Note: the PDK is modified. The flow below ran on ASAP7 with modified .lib files, in which the cells' delays, pin capacitances and power were randomly rescaled. The results are therefore not those of the original ASAP7. The other PDK files (.lef, .gds, wire RC) are unchanged.

**src/rtl/imem_arb_pkg.sv**
```systemverilog
// Shared types for the instruction-memory arbiter: FSM states and owner encoding.
// Latency: n/a (types only).
// Backpressure: n/a (types only).
package imem_arb_pkg;

    localparam int WORD_W = 32;

    typedef enum logic [1:0] {
        IDLE   = 2'd0,
        ACCESS = 2'd1,
        RESP   = 2'd2
    } arb_state_t;

    typedef enum logic {
        OWN_FETCH  = 1'b0,
        OWN_LOADER = 1'b1
    } arb_owner_t;

endpackage

```
**src/rtl/imem_arb_pick.sv**
```systemverilog
// Combinational grant picker for the imem arbiter (fetch vs loader).
// Latency: 0 cycles (pure combinational).
// Backpressure: none; the caller decides when a grant is taken (IDLE only).
// Ports: f_req_i/l_req_i requests, last_owner_i previous grant owner,
//        gnt_vld_o any request present, gnt_owner_o chosen owner.
// Build option: IMEM_ARB_RR_EN selects round-robin; otherwise loader has fixed priority.
module imem_arb_pick
    import imem_arb_pkg::*;
(
    input  logic       f_req_i,
    input  logic       l_req_i,
    input  arb_owner_t last_owner_i,
    output logic       gnt_vld_o,
    output arb_owner_t gnt_owner_o
);

    always_comb begin
        gnt_vld_o   = f_req_i | l_req_i;
        gnt_owner_o = OWN_FETCH;
`ifdef IMEM_ARB_RR_EN
        // Contended: hand the memory to whoever did not have it last time.
        if (f_req_i && l_req_i) begin
            gnt_owner_o = (last_owner_i == OWN_FETCH) ? OWN_LOADER : OWN_FETCH;
        end else if (l_req_i) begin
            gnt_owner_o = OWN_LOADER;
        end
`else
        if (l_req_i) begin
            gnt_owner_o = OWN_LOADER;
        end
`endif
    end

`ifndef IMEM_ARB_RR_EN
    // Fixed priority has no use for the history input.
    arb_owner_t unused_last_owner;
    assign unused_last_owner = last_owner_i;
`endif

endmodule

```
**src/rtl/imem_arbiter.sv**
```systemverilog
// Serialises fetch and loader accesses onto the single-port instruction BRAM.
// Latency: req seen in IDLE at T -> done + registered data at T+READ_LAT+1.
// Backpressure: requesters hold req/addr/data until their done; the loser just waits.
// Ports: fetch (f_*), loader (l_*), BRAM side (mem_*), busy = FSM not in IDLE.
// Build option: IMEM_ARB_RR_EN enables round-robin and the last-owner register.
module imem_arbiter
    import imem_arb_pkg::*;
#(
    parameter int MEM_AW   = 15,
    parameter int READ_LAT = 2
) (
    input  logic              clk,
    input  logic              rst,
    input  logic              f_req,
    input  logic [31:0]       f_addr,
    output logic              f_done,
    output logic [31:0]       f_data,
    input  logic              l_req,
    input  logic              l_we,
    input  logic [31:0]       l_addr,
    input  logic [31:0]       l_wdata,
    output logic              l_done,
    output logic [31:0]       l_rdata,
    output logic [MEM_AW-1:0] mem_addr,
    output logic              mem_we,
    output logic [31:0]       mem_wdata,
    input  logic [31:0]       mem_rdata,
    output logic              busy
);

    localparam int CNT_W = (READ_LAT > 1) ? $clog2(READ_LAT) : 1;
    localparam logic [CNT_W-1:0] CNT_INIT = CNT_W'(READ_LAT - 1);
    localparam logic [CNT_W-1:0] CNT_ONE  = CNT_W'(1);

    arb_state_t        state_q;
    arb_owner_t        owner_q;
    logic [CNT_W-1:0]  cnt_q;
    logic              acc_we_q;    // current access is a write (persists past the mem_we pulse)
    logic              mem_we_q;
    logic [MEM_AW-1:0] mem_addr_q;
    logic [31:0]       mem_wdata_q;
    logic [31:0]       f_data_q;
    logic [31:0]       l_rdata_q;
    logic              f_done_q;
    logic              l_done_q;

    arb_owner_t        last_owner;
    logic              gnt_vld;
    arb_owner_t        gnt_owner;
    logic [31:0]       sel_addr;
    logic              sel_we;

    // Only addr[MEM_AW+1:2] reach the memory; upper bits wrap, byte offset ignored.
    logic unused_addr_bits;
    assign unused_addr_bits = ^{f_addr, l_addr};

    imem_arb_pick u_pick (
        .f_req_i      (f_req),
        .l_req_i      (l_req),
        .last_owner_i (last_owner),
        .gnt_vld_o    (gnt_vld),
        .gnt_owner_o  (gnt_owner)
    );

    assign sel_addr = (gnt_owner == OWN_LOADER) ? l_addr : f_addr;
    assign sel_we   = (gnt_owner == OWN_LOADER) && l_we;

    always_ff @(posedge clk) begin
        if (rst) begin
            state_q     <= IDLE;
            owner_q     <= OWN_FETCH;
            cnt_q       <= '0;
            acc_we_q    <= 1'b0;
            mem_we_q    <= 1'b0;
            mem_addr_q  <= '0;
            mem_wdata_q <= '0;
            f_data_q    <= '0;
            l_rdata_q   <= '0;
            f_done_q    <= 1'b0;
            l_done_q    <= 1'b0;
        end else begin
            // Pulses default low; everything else holds unless updated below.
            f_done_q <= 1'b0;
            l_done_q <= 1'b0;
            mem_we_q <= 1'b0;
            case (state_q)
                IDLE: begin
                    if (gnt_vld) begin
                        owner_q    <= gnt_owner;
                        mem_addr_q <= sel_addr[MEM_AW+1:2];
                        acc_we_q   <= sel_we;
                        mem_we_q   <= sel_we;   // single-cycle strobe in first ACCESS cycle
                        if (gnt_owner == OWN_LOADER) begin
                            mem_wdata_q <= l_wdata;
                        end
                        cnt_q   <= CNT_INIT;
                        state_q <= ACCESS;
                    end
                end
                ACCESS: begin
                    if (cnt_q == '0) begin
                        if (owner_q == OWN_LOADER) begin
                            l_done_q <= 1'b1;
                            if (!acc_we_q) begin
                                l_rdata_q <= mem_rdata;
                            end
                        end else begin
                            f_done_q <= 1'b1;
                            f_data_q <= mem_rdata;
                        end
                        state_q <= RESP;
                    end else begin
                        cnt_q <= cnt_q - CNT_ONE;
                    end
                end
                RESP: begin
                    // Done is visible this cycle; requests wait for the next IDLE.
                    state_q <= IDLE;
                end
                default: begin
                    state_q <= IDLE;
                end
            endcase
        end
    end

`ifdef IMEM_ARB_RR_EN
    arb_owner_t last_owner_q;

    always_ff @(posedge clk) begin
        if (rst) begin
            last_owner_q <= OWN_FETCH;
        end else if (state_q == IDLE && gnt_vld) begin
            last_owner_q <= gnt_owner;
        end
    end

    assign last_owner = last_owner_q;
`else
    assign last_owner = OWN_FETCH;
`endif

    assign f_done    = f_done_q;
    assign f_data    = f_data_q;
    assign l_done    = l_done_q;
    assign l_rdata   = l_rdata_q;
    assign mem_addr  = mem_addr_q;
    assign mem_we    = mem_we_q;
    assign mem_wdata = mem_wdata_q;
    assign busy      = (state_q != IDLE);

endmodule

```
**config.mk**
```make
export PLATFORM = asap7
export DESIGN_NAME = imem_arbiter
export DESIGN_NICKNAME = d
export VERILOG_FILES = /design/src/rtl/imem_arb_pkg.sv /design/src/rtl/imem_arb_pick.sv /design/src/rtl/imem_arbiter.sv
export SDC_FILE = /design/constraint.sdc
export NUM_CORES = 1
export LEC_CHECK = 0
export BC_NLDM_LIB_FILES = /design/modified/asap7sc7p5t_AO_RVT_FF_nldm_211120.lib /design/modified/asap7sc7p5t_INVBUF_RVT_FF_nldm_220122.lib /design/modified/asap7sc7p5t_OA_RVT_FF_nldm_211120.lib /design/modified/asap7sc7p5t_SIMPLE_RVT_FF_nldm_211120.lib /design/modified/asap7sc7p5t_SEQ_RVT_FF_nldm_220123.lib
export BUFFER_PORTS_ARGS = -buffer_cell BUFx2_ASAP7_75t_R
export CAP_MARGIN = 5
export CELL_PAD_IN_SITES_DETAIL_PLACEMENT = 0
export CELL_PAD_IN_SITES_GLOBAL_PLACEMENT = 1
export CORE_AREA = 1.2 1.2 19.8 12.6
export CORNER = BC
export DETAILED_ROUTE_END_ITERATION = 7
export DIE_AREA = 0 0 21 13.8
export PLACE_DENSITY = 0.92
export SLEW_MARGIN = 5
export SYNTH_ARGS = -nofsm -noshare
export SYNTH_HDL_FRONTEND = slang
export SYNTH_SLANG_ARGS = --single-unit
```
**constraint.sdc**
```tcl
# times in ps, capacitances in fF
create_clock -name clk -period 320 [get_ports clk]
set_input_delay 64 -clock clk [delete_from_list [all_inputs] [get_ports clk]]
set_output_delay 64 -clock clk [all_outputs]
set_load 3 [all_outputs]
```
**asap7_excerpts/config.mk**
```make
# Excerpt of asap7/config.mk
# A value set with ?= is a default, which the design's own settings replace.
export DONT_USE_CELLS          = *x1p*_ASAP7* *xp*_ASAP7*
export DONT_USE_CELLS          += SDF* ICG*
export IO_PLACER_H             ?= M4
export IO_PLACER_V             ?= M5
export MIN_ROUTING_LAYER       ?= M2
export MIN_CLK_ROUTING_LAYER   ?= M4
export MAX_ROUTING_LAYER       ?= M7
```
**asap7_excerpts/tech.lef**
```lef
# Excerpt of asap7/lef/asap7_tech_1x_201209.lef
LAYER M2
  TYPE ROUTING ;
  DIRECTION HORIZONTAL ;
  WIDTH 0.018 ;
  PITCH 0.045 0.036 ;
END M2
LAYER M3
  TYPE ROUTING ;
  DIRECTION VERTICAL ;
  PITCH 0.036 ;
  WIDTH 0.018 ;
END M3
LAYER M4
  TYPE ROUTING ;
  DIRECTION HORIZONTAL ;
  PITCH 0.048 ;
  WIDTH 0.024 ;
END M4
LAYER M5
  TYPE ROUTING ;
  DIRECTION VERTICAL ;
  PITCH 0.048 ;
  WIDTH 0.024 ;
END M5
LAYER M6
  TYPE ROUTING ;
  DIRECTION HORIZONTAL ;
  PITCH 0.064 ;
  WIDTH 0.032 ;
END M6
LAYER M7
  TYPE ROUTING ;
  DIRECTION VERTICAL ;
  PITCH 0.064 ;
  WIDTH 0.032 ;
  TYPE ROUTING ;
  DIRECTION VERTICAL ;
END M7
# Excerpt of asap7/lef/asap7sc7p5t_28_R_1x_220121a.lef
SITE asap7sc7p5t
  CLASS CORE ;
  SIZE 0.054 BY 0.270 ;
END asap7sc7p5t
```
**asap7_excerpts/setRC.tcl**
```tcl
# Excerpt of asap7/setRC.tcl
# kohm/um and fF/um, for estimates until the routed wires are extracted.
set_layer_rc -layer M2 -resistance 4.62311E-02 -capacitance 1.84542E-01
set_layer_rc -layer M3 -resistance 3.63251E-02 -capacitance 1.53955E-01
set_layer_rc -layer M4 -resistance 2.03083E-02 -capacitance 1.89434E-01
set_layer_rc -layer M5 -resistance 1.93005E-02 -capacitance 1.71593E-01
set_layer_rc -layer M6 -resistance 1.18619E-02 -capacitance 1.76146E-01
set_layer_rc -layer M7 -resistance 1.25311E-02 -capacitance 1.47030E-01
set_wire_rc -signal -resistance 3.23151E-02 -capacitance 1.73323E-01
set_wire_rc -clock -resistance 5.13971E-02 -capacitance 1.44549E-01
```
**asap7_excerpts/modified/cells.lib**
```liberty
/* modified .lib (not the original values) */
/* Excerpt of the modified library that the flow read. It holds, for a selection of cell families,
   the type with the most total area after synthesis (run 1). It also covers part of the worst setup
   path after synthesis (run 1). Delay tables are given for some arcs of that path, cut to the rows
   and columns near its slews and loads. The other tables are samples, cut to their first index
   points. Units and nominal conditions, the same in each file, are given once. Other cells,
   attributes and tables are omitted. */
/* /design/modified/asap7sc7p5t_AO_RVT_FF_nldm_211120.lib (modified) */
library (asap7sc7p5t_AO_RVT_FF_nldm_211120) {
  delay_model : table_lookup;
  capacitive_load_unit (1,ff);
  leakage_power_unit : "1pW";
  time_unit : "1ps";
  voltage_unit : "1V";
  input_threshold_pct_fall : 50;
  input_threshold_pct_rise : 50;
  nom_voltage : 0.77;
  output_threshold_pct_fall : 50;
  output_threshold_pct_rise : 50;
  slew_lower_threshold_pct_fall : 10;
  slew_lower_threshold_pct_rise : 10;
  slew_upper_threshold_pct_fall : 90;
  slew_upper_threshold_pct_rise : 90;
  lu_table_template (delay_template_7x7_x1) {
    variable_1 : input_net_transition;
    variable_2 : total_output_net_capacitance;
  }
  power_lut_template (power_template_7x7_x1) {
    variable_1 : input_transition_time;
    variable_2 : total_output_net_capacitance;
  }
  cell (AOI211x1_ASAP7_75t_R) {
    area : 0.17496;
    leakage_power () {
      value : 31.1267;
    }
    pin (Y) {
      direction : output;
      function : "(!A1 * !B * !C) + (!A2 * !B * !C)";
      timing () {
        related_pin : "A1";
        timing_sense : negative_unate;
        timing_type : combinational;
        cell_rise (delay_template_7x7_x1) {
          index_1 ("5, 10, 20");
          index_2 ("0.72, 1.44, 2.88");
          values ( \
            "13.2848, 17.0873, 24.6181", \
            "14.7348, 18.5548, 26.0977", \
            "16.8746, 20.9739, 28.635" \
          );
        }
      }
      internal_power () {
        related_pin : "C";
        when : "(!A1 * !A2 * !B)";
        rise_power (power_template_7x7_x1) {
          index_1 ("5, 10");
          index_2 ("0.72, 1.44, 2.88");
          values ( \
            "0.265128, 0.269751, 0.273915", \
            "0.259214, 0.262354, 0.266645" \
          );
        }
      }
    }
    pin (A1) {
      direction : input;
      capacitance : 0.641039;
    }
    pin (A2) {
      direction : input;
      capacitance : 0.6979;
    }
    pin (B) {
      direction : input;
      capacitance : 0.682551;
    }
    pin (C) {
      direction : input;
      capacitance : 0.741776;
    }
  }
}
/* /design/modified/asap7sc7p5t_INVBUF_RVT_FF_nldm_220122.lib (modified) */
library (asap7sc7p5t_INVBUF_RVT_FF_nldm_211120) {
  lu_table_template (delay_template_7x7_x1) {
    variable_1 : input_net_transition;
    variable_2 : total_output_net_capacitance;
  }
  power_lut_template (power_template_7x7_x1) {
    variable_1 : input_transition_time;
    variable_2 : total_output_net_capacitance;
  }
  cell (BUFx2_ASAP7_75t_R) {
    area : 0.0729;
    leakage_power () {
      value : 58.2757;
    }
    pin (Y) {
      direction : output;
      function : "A";
      timing () {
        related_pin : "A";
        timing_sense : positive_unate;
        timing_type : combinational;
        cell_rise (delay_template_7x7_x1) {
          index_1 ("5, 10, 20, 40");
          index_2 ("1.44, 2.88, 5.76");
          values ( \
            "13.3463, 15.7516, 20.0168", \
            "14.95, 17.3492, 21.6169", \
            "17.792, 20.1762, 24.4331", \
            "21.6504, 24.1114, 28.3823" \
          );
        }
      }
    }
    pin (A) {
      direction : input;
      capacitance : 0.432782;
    }
  }
  cell (BUFx3_ASAP7_75t_R) {
    area : 0.08748;
    pin (Y) {
      direction : output;
      function : "A";
      timing () {
        related_pin : "A";
        timing_sense : positive_unate;
        timing_type : combinational;
        cell_rise (delay_template_7x7_x1) {
          index_1 ("20, 40, 80");
          index_2 ("5.76, 11.52");
          values ( \
            "21.2102, 26.6848", \
            "25.0229, 30.5936", \
            "30.0237, 35.6155" \
          );
        }
      }
    }
    pin (A) {
      direction : input;
      capacitance : 0.520135;
    }
  }
  cell (BUFx6f_ASAP7_75t_R) {
    area : 0.1458;
    pin (Y) {
      direction : output;
      function : "A";
      timing () {
        related_pin : "A";
        timing_sense : positive_unate;
        timing_type : combinational;
        cell_fall (delay_template_7x7_x1) {
          index_1 ("5, 10, 20");
          index_2 ("2.88, 5.76");
          values ( \
            "12.1286, 13.8247", \
            "13.8997, 15.5835", \
            "17.0982, 18.8081" \
          );
        }
      }
    }
    pin (A) {
      direction : input;
      capacitance : 0.99987;
    }
  }
  cell (INVx1_ASAP7_75t_R) {
    area : 0.04374;
    leakage_power () {
      value : 23.1575;
    }
    pin (Y) {
      direction : output;
      function : "!A";
      timing () {
        related_pin : "A";
        timing_sense : negative_unate;
        timing_type : combinational;
        cell_rise (delay_template_7x7_x1) {
          index_1 ("5, 10, 20");
          index_2 ("0.72, 1.44");
          values ( \
            "6.94988, 9.59248", \
            "8.92764, 11.8428", \
            "11.7266, 15.5987" \
          );
        }
      }
      internal_power () {
        related_pin : "A";
        rise_power (power_template_7x7_x1) {
          index_1 ("5, 10");
          index_2 ("0.72, 1.44, 2.88");
          values ( \
            "0.104596, 0.107725, 0.110291", \
            "0.100708, 0.102591, 0.104497" \
          );
        }
      }
    }
    pin (A) {
      direction : input;
      capacitance : 0.567484;
    }
  }
}
/* /design/modified/asap7sc7p5t_OA_RVT_FF_nldm_211120.lib (modified) */
library (asap7sc7p5t_OA_RVT_FF_nldm_211120) {
  lu_table_template (delay_template_7x7_x1) {
    variable_1 : input_net_transition;
    variable_2 : total_output_net_capacitance;
  }
  cell (OA211x2_ASAP7_75t_R) {
    area : 0.11664;
    leakage_power () {
      value : 128.548;
    }
    pin (Y) {
      direction : output;
      function : "(A1 * B * C) + (A2 * B * C)";
      timing () {
        related_pin : "A2";
        timing_sense : positive_unate;
        timing_type : combinational;
        cell_rise (delay_template_7x7_x1) {
          index_1 ("10, 20, 40, 80");
          index_2 ("1.44, 2.88, 5.76");
          values ( \
            "24.94, 28.4874, 34.4133", \
            "28.4522, 31.9755, 37.8598", \
            "33.6188, 37.231, 43.2243", \
            "40.4512, 44.1083, 50.0388" \
          );
        }
      }
    }
    pin (A1) {
      direction : input;
      capacitance : 0.470814;
    }
    pin (A2) {
      direction : input;
      capacitance : 0.496265;
    }
    pin (B) {
      direction : input;
      capacitance : 0.380205;
    }
    pin (C) {
      direction : input;
      capacitance : 0.389117;
    }
  }
}
/* /design/modified/asap7sc7p5t_SIMPLE_RVT_FF_nldm_211120.lib (modified) */
library (asap7sc7p5t_SIMPLE_RVT_FF_nldm_250407) {
  lu_table_template (delay_template_7x7) {
    variable_1 : input_net_transition;
    variable_2 : total_output_net_capacitance;
  }
  cell (AND5x1_ASAP7_75t_R) {
    area : 0.11664;
    cell_leakage_power : 38.6896;
    leakage_power () {
      value : 38.6896;
    }
    pin (Y) {
      direction : output;
      function : "(A * B * C * D * E)";
      timing () {
        related_pin : "A";
        timing_sense : positive_unate;
        timing_type : combinational;
        cell_rise (delay_template_7x7) {
          index_1 ("5, 10");
          index_2 ("5.76, 11.52, 23.04");
          values ( \
            "35.981, 50.7986, 79.1401", \
            "37.052, 51.8592, 80.214" \
          );
        }
      }
    }
    pin (A) {
      direction : input;
      capacitance : 0.407362;
    }
    pin (B) {
      direction : input;
      capacitance : 0.375148;
    }
    pin (C) {
      direction : input;
      capacitance : 0.374131;
    }
    pin (D) {
      direction : input;
      capacitance : 0.373899;
    }
    pin (E) {
      direction : input;
      capacitance : 0.403492;
    }
  }
  cell (NAND2x1_ASAP7_75t_R) {
    area : 0.08748;
    cell_leakage_power : 48.9253;
    leakage_power () {
      value : 48.9253;
    }
    pin (Y) {
      direction : output;
      function : "(!A) + (!B)";
    }
    pin (A) {
      direction : input;
      capacitance : 0.820025;
    }
    pin (B) {
      direction : input;
      capacitance : 0.821218;
    }
  }
  cell (NAND3x1_ASAP7_75t_R) {
    area : 0.16038;
    pin (Y) {
      direction : output;
      function : "(!A) + (!B) + (!C)";
      timing () {
        related_pin : "B";
        timing_sense : negative_unate;
        timing_type : combinational;
        cell_rise (delay_template_7x7) {
          index_1 ("5, 10");
          index_2 ("0.72, 1.44");
          values ( \
            "11.9003, 14.5025", \
            "13.8831, 16.5064" \
          );
        }
      }
    }
    pin (A) {
      direction : input;
      capacitance : 1.07972;
    }
    pin (B) {
      direction : input;
      capacitance : 1.05029;
    }
    pin (C) {
      direction : input;
      capacitance : 1.01339;
    }
  }
  cell (NOR2x1_ASAP7_75t_R) {
    area : 0.08748;
    cell_leakage_power : 31.1936;
    leakage_power () {
      value : 31.1936;
    }
    pin (Y) {
      direction : output;
      function : "(!A * !B)";
      timing () {
        related_pin : "A";
        timing_sense : negative_unate;
        timing_type : combinational;
        cell_rise (delay_template_7x7) {
          index_1 ("5, 10");
          index_2 ("0.72, 1.44");
          values ( \
            "6.6585, 8.51233", \
            "7.85451, 9.76751" \
          );
        }
      }
    }
    pin (A) {
      direction : input;
      capacitance : 0.773502;
    }
    pin (B) {
      direction : input;
      capacitance : 0.783975;
    }
  }
  cell (OR5x1_ASAP7_75t_R) {
    area : 0.11664;
    cell_leakage_power : 72.6022;
    leakage_power () {
      value : 72.6022;
    }
    pin (Y) {
      direction : output;
      function : "(A) + (B) + (C) + (D) + (E)";
      timing () {
        related_pin : "A";
        timing_sense : positive_unate;
        timing_type : combinational;
        cell_rise (delay_template_7x7) {
          index_1 ("5, 10, 20");
          index_2 ("0.72, 1.44");
          values ( \
            "18.0983, 21.3319", \
            "20.3917, 23.6248", \
            "24.1853, 27.4531" \
          );
        }
      }
    }
    pin (A) {
      direction : input;
      capacitance : 0.419832;
    }
    pin (B) {
      direction : input;
      capacitance : 0.386634;
    }
    pin (C) {
      direction : input;
      capacitance : 0.385151;
    }
    pin (D) {
      direction : input;
      capacitance : 0.385451;
    }
    pin (E) {
      direction : input;
      capacitance : 0.41562;
    }
  }
}
/* /design/modified/asap7sc7p5t_SEQ_RVT_FF_nldm_220123.lib (modified) */
library (asap7sc7p5t_SEQ_RVT_FF_nldm_220123) {
  lu_table_template (delay_template_7x7) {
    variable_1 : input_net_transition;
    variable_2 : total_output_net_capacitance;
  }
  power_lut_template (passive_power_template_7x1) {
    variable_1 : input_transition_time;
  }
  cell (DFFHQNx1_ASAP7_75t_R) {
    area : 0.2916;
    leakage_power () {
      value : 134.121;
    }
    pin (QN) {
      direction : output;
      function : "IQN";
      timing () {
        related_pin : "CLK";
        timing_sense : non_unate;
        timing_type : rising_edge;
        cell_rise (delay_template_7x7) {
          index_1 ("5, 10");
          index_2 ("0.72, 1.44, 2.88");
          values ( \
            "36.1177, 39.6822, 45.5102", \
            "37.8007, 41.3227, 47.1573" \
          );
        }
      }
    }
    pin (CLK) {
      direction : input;
      capacitance : 0.375847;
      internal_power () {
        when : "(!D * !QN)";
        fall_power (passive_power_template_7x1) {
          index_1 ("5, 10");
          values ( \
            "0.540154, 0.535794" \
          );
        }
      }
    }
    pin (D) {
      direction : input;
      capacitance : 0.447372;
    }
    ff (IQN,IQNN) {
      clocked_on : "CLK";
      next_state : "!D";
    }
  }
}
```
Results with the modified .lib:
# [Cells and area after synthesis (run 1), for the excerpt's cell types]
[synth_cell_usage] cell="DFFHQNx1" count=119 area_um2=34.700
[synth_cell_usage] cell="AOI211x1" count=47 area_um2=8.223
[synth_cell_usage] cell="INVx1" count=168 area_um2=7.348
[synth_cell_usage] cell="OA211x2" count=48 area_um2=5.599
[synth_cell_usage] cell="BUFx2" count=67 area_um2=4.884
[synth_cell_usage] cell="NAND2x1" count=47 area_um2=4.112
[synth_cell_usage] cell="AND5x1" count=32 area_um2=3.732
[synth_cell_usage] cell="BUFx3" count=15 area_um2=1.312
[synth_cell_usage] cell="BUFx6f" count=3 area_um2=0.437
[synth_cell_usage] cell="NOR2x1" count=2 area_um2=0.175
[synth_cell_usage] cell="NAND3x1" count=1 area_um2=0.160
[synth_cell_usage] cell="OR5x1" count=1 area_um2=0.117
[synth_cell_usage] cell="types not in the excerpt (11)" count=83 area_um2=11.256
[synth_cell_usage] cell="total" count=633 area_um2=82.056

# [Slew, load and delay along the worst setup path after synthesis (run 1)]
# Ideal clock, no wire load.
[synth_path_start] path_type="in2reg" port_arrival_ps=64.0
[synth_path_arcs] cell="BUFx6f" arc="A to Y" edges="fall to fall" input_transition_ps=0.0 output_load_fF=5.44 arc_delay_ps=11.9
[synth_path_arcs] cell="NAND3x1" arc="B to Y" edges="fall to rise" input_transition_ps=8.3 output_load_fF=1.39 arc_delay_ps=15.6
[synth_path_arcs] cell="BUFx3" arc="A to Y" edges="rise to rise" input_transition_ps=28.4 output_load_fF=7.22 arc_delay_ps=24.2
[synth_path_arcs] cell="BUFx2" arc="A to Y" edges="rise to rise" input_transition_ps=18.6 output_load_fF=5.68 arc_delay_ps=23.9
[synth_path_arcs] cell="OA211x2" arc="A2 to Y" edges="rise to rise" input_transition_ps=20.7 output_load_fF=0.43 arc_delay_ps=26.2
[synth_path_arcs] cell="BUFx2" arc="A to Y" edges="rise to rise" input_transition_ps=8.9 output_load_fF=0.45 arc_delay_ps=13.0
[synth_capture] arrival_time_ps=178.8 t_required_ps=304.1 path_slack_ps=125.3

Results with the modified .lib:
==> results.yml, run 1 <==
floorplanning:
  fp.dieW_um: 21
  dieArea_sq_um: 290
  core_area_sq_um: 205
  core.rowCount: 41
  io_pins: 248
  die_h_um: 13.8
  start_util_pct: 40.0
setup_path:
  rrSetupSlack_ps: 96
  startpoint_type: "flip-flop"
  end_kind: "output pin"
  rr_endpoint: "l_rdata[28]"
  r2r-start: "cnt_q"
  path_class: "flip-flop to output pin"
  worstPathRequired_ps: 256
  worst-r2r-cell-count: 4
  crit_arrival_ps: 191
  critical_path_peak_fanout: 19
sta:
  rsz0062_at_grt: "false"
  finalHoldViolCount: 0
  finalCritPeriodShare_pct: 79.7
  final_max_slew_viol_count: 0
  setup_tns_ps: 0
  worstMarginPinSlew_ps: 145
  max-slew-margin-rel_pct: 54.8
  min_period_ps: 255
  fmax_ghz: 3.92
  finalClockSkew_ps: 2.53
  setup_viol: 0
clock_network:
  cts_buffers: 17
  cts_hold_buf: 0
  root_buffer: "BUFx4"
  clockBufferDepth: 2
  tritoncts: "done"
  postCtsSetupBuffers: 0
  cts.clk_slew.worst_paths_ps: 10
  post_cts_resized: 0
  insertion_delay_ps: 57
  htreeDepth: 4
  clock_sinks: 119
global_routing:
  grt_pass1_wl_um: 3070
  grt_util_all_layers_pct: 8.39
  grt_pass1_vias: 5629
  grt_max_degree: 83
  overflow: 0
synthesis:
  ys_warn_count: 1
  synth_cell_types: 23
  yosysTopAreaCellShare_pct: 42.3
  synth_commonest_cells: "INVx1, DFFHQNx1, BUFx2"
  yosysSeqAreaShare_pct: 42.3
  synthCells: 633
  yosysMostFrequentCell: "INVx1"
  avgSynthCellArea_sq_um: 0.130
  synth-async-reset-ratio_pct: 0
  yosys.area.top_type: "DFFHQNx1"
  ys.flop_type: "DFFHQNx1"
  synth-seq-cells: 119
  syn-num-nets: 766
  syn-cell-area_sq_um: 82.1
  synthTopCellsByArea: "DFFHQNx1, AOI211x1, INVx1"
detailed_routing:
  dr.pass1.iters: 3
  wl_m3_um: 766
  vias: 6126
  initialDrtViolationCount: 143
  post_drt_wl_per_cell_um: 2.29
  wl_m4_um: 305
  wl_m2_um: 854
  drc: 0
  wirelength_um: 2030
  via_per_inst: 6.92
  antenna_left: 0
hold_path:
  hold_depth: 2
  min_from: "l_we"
  hp-class: "input pin to flip-flop"
  min_to: "mem_we"
power:
  clkPwrFrac_pct: 35.7
  swShare_pct: 31.0
  vdd_ir_drop_max_mv: 3.40
  seqPwrFrac_pct: 41.9
  report.power.total_mw: 1.20
  share_comb_of_total_power_pct: 22.5
  switchingPower_mw: 0.373
  p_int_mw: 0.831
  power_density_nw_per_um2: 12200
  p_leak_nw: 41.6
flow_run:
  maxCapViolations: 0
layout:
  syn2layout_area_growth_pct: 20.5
  antennaDiodeCount: 0
  layout-drive-gt1-share_pct: 39.1
  n_fill_cell: 1053
  layout.nets: 926
  utilization_pct: 48.2
  finish.instance_area_sq_um: 98.8
placement:
  portBuffers: 213
  place_hpwl_um: 1450
  place_area_sq_um: 94.6
  gp_congestion: 0.556
outcome:
  status: "completed"
-- worst max path at each step --
stage,start,to,slack (ps),cells past startpoint
detailed placement,l_req,mem_wdata[2],84,5
global route,state_q[1],busy,54,4
global placement,l_req,mem_wdata[27],86,5
CTS,state_q[1],busy,61,4
finish,state_q[1],busy,65,4
floorplan,l_req,mem_wdata[3],125,6
-- metal layers --
metal  vias up  part of all wire [%]  global-route usage (%)
M1        2402                     -                       -
M2        3124                    42                    21.2
M3         471                    38                    12.8
M4         125                    15                    4.81
M5           2                   4.9                    3.13
M6           2                     0                       0
M7           -                     0                       0
-- metrics by stage --
stage	instances	hold slack, ps	worst slack, ps
after global placement	856	44.3	86.1
after floorplan	633	43.0	125
final	885	16.3	64.8
after global routing	885	11.8	53.7
after CTS	885	13.9	61.4
after detailed placement	856	44.2	83.9
-- layout make-up --
cell class / instances / area, sq um / area share (%)
clock inverter: 6 / 0.350 / 0.354
timing repair buffer: 229 / 17.0 / 17.2
tap: 82 / 2.39 / 2.42
multi-input combinational: 256 / 33.0 / 33.4
sequential: 119 / 34.7 / 35.1
inverter: 170 / 7.46 / 7.55
clock buffer: 23 / 3.91 / 3.95
-- power groups by stage --
stage                     registers (mW)  clock network (mW)  logic, mW
after floorplan                    0.509                   0      0.206
after global placement             0.514                   0      0.271
after detailed placement           0.514                   0      0.272
after CTS                          0.504               0.437      0.273
after global routing               0.507               0.456      0.288
final                              0.504               0.430      0.271
-- flip-flops by register name, indices dropped and copies added (netlist names) --
name,flops
l_done,1
f_done,1
f_data,32
mem_we,1
cnt_q,1
l_rdata,32
owner_q,1
state_q,2
mem_wdata,32
acc_we_q,1
mem_addr,15
-- cell families (layout without fill, tap and decap cells) --
kind of cell,count (synthesis),in the layout,synth area share [%]
buffers and inverters,258,428,17.6
AND/OR/NAND/NOR,123,123,14.4
AO/OA/AOI/OAI,133,133,25.7
flip-flops,119,119,42.3
-- cell usage in the layout, fill, tap and decap left out, drive strengths merged, types with 2 or more instances in the layout --
cell type / synthesis / final
AND3: 35 / 35
OA21: 2 / 2
NAND2: 47 / 47
NOR2: 2 / 2
DFFHQN: 119 / 119
OAI21: 2 / 2
AND5: 32 / 32
AOI211: 47 / 47
INV: 170 / 176
AOI221: 32 / 32
OA211: 48 / 48
BUF: 88 / 252
AND2: 3 / 3
-- critical path: stages, from the launching register on --
cell and delay [ps]:
DFFHQNx1 55, BUFx3 31, AND2x2 22, INVx1 8, BUFx2 18
No activity file was read; power rests on OpenSTA's default activity.
==> inputs of run 2 (changes only) <==
Settings changed: ABC_AREA from default to 1, CORE_AREA 1.2 1.2 19.8 12.6 to 1.2 1.2 20.9 13.3, DIE_AREA 0 0 21 13.8 to 0 0 22.1 14.5, PLACE_DENSITY 0.92 to 0.88.
Clock period 320 ps to 268 ps, I/O delays scaled along.
Results with the modified .lib:
==> run 2 against run 1 <==
Net effect: sequential power increased by 16%; count of clock-buffer cells in the layout increased by 3; area after synthesis increased by 11%; sequential cell count unchanged; non-clock buffer count decreased by 6; worst setup slack got worse by 19 ps; critical path depth decreased by 2; register-to-register slack got worse by 39 ps; clock power increased by 29%; cell area increased by 12%; largest cell class is now multi-input gates.
==> results.yml, run 2 <==
outcome:
  status: "completed"
synthesis:
  yosysTopAreaCellShare_pct: 38.0
  yosys.area.top_type: "DFFHQNx1"
  synthTopCellsByArea: "DFFHQNx1, NOR3x1, NOR2x1"
  avgSynthCellArea_sq_um: 0.136
  yosysMostFrequentCell: "INVx1"
  ys.flop_type: "DFFHQNx1"
  synth_commonest_cells: "INVx1, NOR3x1, DFFHQNx1"
  ys_warn_count: 1
  syn-cell-area_sq_um: 91.4
  synthCells: 674
  synth-async-reset-ratio_pct: 0
  yosysSeqAreaShare_pct: 38.0
  synth-seq-cells: 119
  synth_cell_types: 24
  syn-num-nets: 807
layout:
  layout.cells.non_filler: 966
  mostFrequentLayoutCell: "BUFx2"
  layout.nets: 1000
  antennaDiodeCount: 0
  layout-drive-gt1-share_pct: 31.1
  n_fill_cell: 1185
  mostFrequentLayoutCells: "BUFx2, INVx1, NOR3x1"
  syn2layout_area_growth_pct: 20.9
floorplanning:
  dieArea_sq_um: 320
  fp.dieW_um: 22.1
  start_util_pct: 39.1
  io_pins: 248
  die_h_um: 14.5
  core_area_sq_um: 234
  core.rowCount: 44
sta:
  finalClockSkew_ps: 2.75
  finalCritPeriodShare_pct: 83.0
  max-slew-margin-rel_pct: 52.5
  setup_viol: 0
  worstMarginPinSlew_ps: 152
  min_period_ps: 223
  final_max_slew_viol_count: 0
  fmax_ghz: 4.49
  setup_tns_ps: 0
  rsz0062_at_grt: "false"
  finalHoldViolCount: 0
clock_network:
  insertion_delay_ps: 57
  cts_buffers: 17
  htreeDepth: 4
  root_buffer: "BUFx4"
  postCtsSetupBuffers: 0
  clockBufferDepth: 2
  cts.clk_slew.worst_paths_ps: 10
  tritoncts: "done"
  clock_sinks: 119
  post_cts_resized: 0
  cts_hold_buf: 0
setup_path:
  end_kind: "output pin"
  critical_path_peak_fanout: 7
  startpoint_type: "flip-flop"
  r2r-start: "state_q[0]"
  crit_arrival_ps: 169
  worstPathRequired_ps: 214
  critPathLaunch: "state_q[1]"
  path_class: "flip-flop to output pin"
power:
  seqPwrFrac_pct: 37.8
  share_comb_of_total_power_pct: 26.4
  switchingPower_mw: 0.510
  power_density_nw_per_um2: 14000
  swShare_pct: 33.0
  p_leak_nw: 44.5
  vdd_ir_drop_max_mv: 3.97
  report.power.total_mw: 1.55
  clkPwrFrac_pct: 35.9
  p_int_mw: 1.03
placement:
  portBuffers: 213
  dp.cells: 936
  gp_congestion: 0.533
  place_hpwl_um: 1410
global_routing:
  grt_pass1_vias: 5713
  grt_max_degree: 67
  overflow: 0
  grt_util_all_layers_pct: 7.56
  grt_pass1_wl_um: 3010
detailed_routing:
  initialDrtViolationCount: 76
  wirelength_um: 1980
  drc: 0
  via_per_inst: 6.40
  dr.pass1.iters: 4
  vias: 6183
  top_layer: "M5"
  wl_m4_um: 332
  wl_m3_um: 740
  post_drt_wl_per_cell_um: 2.05
  wl_m2_um: 809
  antenna_left: 0
hold_path:
  min_from: "l_we"
  hp-class: "input pin to flip-flop"
flow_run:
  maxCapViolations: 0
-- run 2: changes by cell type in the layout (fill, tap and decap cells not counted), moves of 15 or more --
cell	before	now
NOR2x1	2	85
AND5x1	32	0
AOI211x1	47	32
NAND2x1	47	30
NOR3x1	0	129
AOI221x1	32	0
INVx1	168	142
AND3x1	35	19
OA211x2	48	0
AOI21x1	0	32
-- run 2: per-layer routing --
metal  global-route usage [%]  vias to the layer above
M7                          0                        -
M6                          0                        0
M5                       2.85                        0
M4                       6.31                      119
M3                       11.2                      385
M2                       17.5                     3197
M1                          -                     2482
-- run 2: path summary, 6_finish.rpt --
| path | endpoint | slack (ps) | cells past startpoint |
|---|---|---|---|
| setup / recovery | busy | 45 | 2 |
| hold / removal | mem_we | 7 | 2 |
| setup reg to reg | l_rdata[6] | 56 | 5 |
| hold reg to reg | f_done | 46 | 1 |
-- run 2: cell families (layout without fill, tap and decap cells) --
kind of cell | count (synthesis) | in the layout | share of synthesized area, %
compound gates | 84 | 84 | 12.7
buf+inv | 202 | 406 | 12.9
simple gates | 269 | 269 | 36.5
flops | 119 | 119 | 38.0
-- run 2: metrics by stage --
step / util (%) / worst slack, ps / cell area (sq um) / hold slack (ps)
final: 47.3 / 45.4 / 110 / 6.93
after global routing: 47.3 / 36.4 / 110 / 3.68
after CTS: 47.3 / 42.1 / 110 / 4.57
after detailed placement: 45.3 / 57.1 / 106 / 45.3
after global placement: 45.3 / 56.6 / 106 / 45.7
after floorplan: - / 108 / 91.4 / 43.8
-- run 2: cell type report --
type	count	area (sq um)	share of cell area, %
Clock inverter	4	0.233	0.211
Clock buffer	26	4.43	4.01
Sequential cell	119	34.7	31.4
Timing Repair Buffer	223	16.6	15.1
Multi-Input combinational cell	353	45.0	40.7
Inverter	153	6.90	6.24
Tap cell	88	2.57	2.32
-- run 2: worst max-delay path, stage by stage, from the launching register on --
cell and delay (ps):
DFFHQNx1 61, NAND2x2 26, BUFx2 23
-- run 2: power by group through the flow --
| stage | combinational (mW) | sequential [mW] | clock [mW] |
|---|---|---|---|
| floorplan | 0.315 | 0.594 | 0 |
| global placement | 0.408 | 0.596 | 0 |
| detailed placement | 0.410 | 0.597 | 0 |
| CTS | 0.412 | 0.584 | 0.564 |
| global route | 0.436 | 0.586 | 0.586 |
| finish | 0.408 | 0.583 | 0.554 |
==> inputs of run 3 (changes only) <==
Settings changed: CORE_AREA 1.2 1.2 20.9 13.3 to 1.2 1.2 21.9 13.9, DIE_AREA 0 0 22.1 14.5 to 0 0 23.1 15.1, PLACE_DENSITY 0.88 to 0.85.
Clock period 268 ps to 190 ps, I/O delays scaled along.
Results with the modified .lib:
==> run 3 against run 2 <==
Net effect: sequential cell count unchanged; non-clock buffer count increased by 86; die area increased by 8.9%; sequential power increased by 41%; clock power increased by 69%; first-iteration DRC count decreased by 39%; via count increased by 5.7%; sequential share of layout area decreased by 2.2 points; register-to-register slack got worse by 39 ps; critical path type unchanged.
==> results.yml, run 3 (same netlist as run 2, synthesis figures left out) <==
sta:
  rsz0062_at_grt: "true"
  fmax_ghz: 5.45
  setup_viol: 0
  setup_tns_ps: 0
  finalClockSkew_ps: 3.08
  finalCritPeriodShare_pct: 96.6
  finalHoldViolCount: 0
  fin_ws_ps: 6.54
  worstMarginPinSlew_ps: 123
  max-slew-margin-rel_pct: 61.5
  min_period_ps: 183
  final_max_slew_viol_count: 0
setup_path:
  cp_slowest_cell: "DFFHQNx1"
  path_class: "flip-flop to output pin"
  startpoint_type: "flip-flop"
  end_kind: "output pin"
  worstPathRequired_ps: 152
  critical_path_peak_fanout: 4
  worstPathCellList: "BUFx3 -> NAND2x2 -> BUFx6f"
  crit_arrival_ps: 145
  critPathMaxStageDelay_ps: 38
power:
  seqPwrFrac_pct: 34.5
  clkPwrFrac_pct: 39.3
  power_density_nw_per_um2: 20000
  report.power.total_mw: 2.38
  share_comb_of_total_power_pct: 26.2
  p_int_mw: 1.61
  swShare_pct: 32.3
  switchingPower_mw: 0.768
  vdd_ir_drop_max_mv: 6.11
  p_leak_nw: 48.8
global_routing:
  grt_pass1_vias: 6350
  grt_util_all_layers_pct: 7.42
  grt_max_degree: 49
  grt_pass1_wl_um: 3260
  overflow: 0
flow_run:
  maxCapViolations: 0
clock_network:
  cts.clk_slew.worst_paths_ps: 10
  root_buffer: "BUFx4"
  cts_buffers: 17
  clock_sinks: 119
  tritoncts: "done"
  clockBufferDepth: 2
  htreeDepth: 4
  insertion_delay_ps: 57
detailed_routing:
  vias: 6538
  dr.pass1.iters: 4
  initialDrtViolationCount: 46
  antenna_left: 0
  drc: 0
  post_drt_wl_per_cell_um: 1.98
  via_per_inst: 6.18
  wirelength_um: 2100
layout:
  mostFrequentLayoutCells: "BUFx2, INVx1, NOR3x1"
  layout.cells.non_filler: 1058
  layout.nets: 1086
  layout-drive-gt1-share_pct: 37.4
  syn2layout_area_growth_pct: 30.0
  mostFrequentLayoutCell: "BUFx2"
  antennaDiodeCount: 0
placement:
  dp.cells: 956
  place_hpwl_um: 1530
  pre_cts_slack_ps: 19.4
  gp_congestion: 0.550
  portBuffers: 213
floorplanning:
  core.rowCount: 46
  io_pins: 248
  die_h_um: 15.1
  dieArea_sq_um: 349
  core_area_sq_um: 256
  fp.dieW_um: 23.1
  start_util_pct: 35.7
outcome:
  status: "completed"
hold_path:
  hp-class: "input pin to flip-flop"
[run 3: changes by cell type in the layout (fill, tap and decap cells not counted), sizes merged]
cell	previous run	this run
BUF	249	335
INV	157	159
[run 3: cell type report]
| cell class | count | area [sq um] |
|---|---|---|
| flip-flops and latches | 119 | 34.7 |
| fillers | 1264 | 137 |
| well taps | 92 | 2.68 |
| multi-input cells | 353 | 45.0 |
| repair buffers | 309 | 23.7 |
| clock inverters | 6 | 0.481 |
| inverters | 153 | 6.90 |
| clock buffers | 26 | 5.32 |
[run 3: routing by layer]
metal	track usage [%]	vias up	wire, um
M7	0	-	0
M4	5.31	124	292
M2	17.1	3368	882
M3	11.8	389	808
M5	2.67	0	111
M1	-	2657	-
M6	0	0	0
[run 3: worst paths after layout]
path,startpoint,endpoint,slack (ps),depth (start not counted)
max reg2reg,owner_q,l_rdata[3],18,5
max,state_q[0],busy,7,3
min,l_we,mem_we,5,3
min reg2reg,owner_q,f_done,47,1
[run 3: power by group through the flow]
stage	Combinational [mW]	Sequential (mW)	Clock, mW
after floorplan	0.444	0.838	0
after global placement	0.594	0.839	0
after detailed placement	0.596	0.840	0
after CTS	0.625	0.820	0.948
after global routing	0.662	0.823	0.980
final	0.622	0.820	0.935
[run 3: timing repair]
action / CTS / global route
endpoints found under the setup margin: 1 / 1
pin swaps: 0 / 1
resized for setup: 1 / 1
endpoints found under the hold margin: 94 / 0
hold buffers: 65 / 0
gates cloned: 0 / 0
setup buffers: 3 / 2
[run 3: worst max-delay path: cells and delay by family, from the launching register on]
family	cells	cell delay [ps]
flops	1	38
buf+inv	2	34
simple gates	1	15
[run 3: metrics by stage]
stage	util, %	hold WS (ps)	area [sq um]
6_report	46.4	4.98	119
5_1_grt	46.4	0.667	119
4_1_cts	46.3	1.45	119
3_5_place_dp	42.1	47.2	108
3_3_place_gp	42.1	46.8	108
2_1_floorplan	-	36.8	91.4
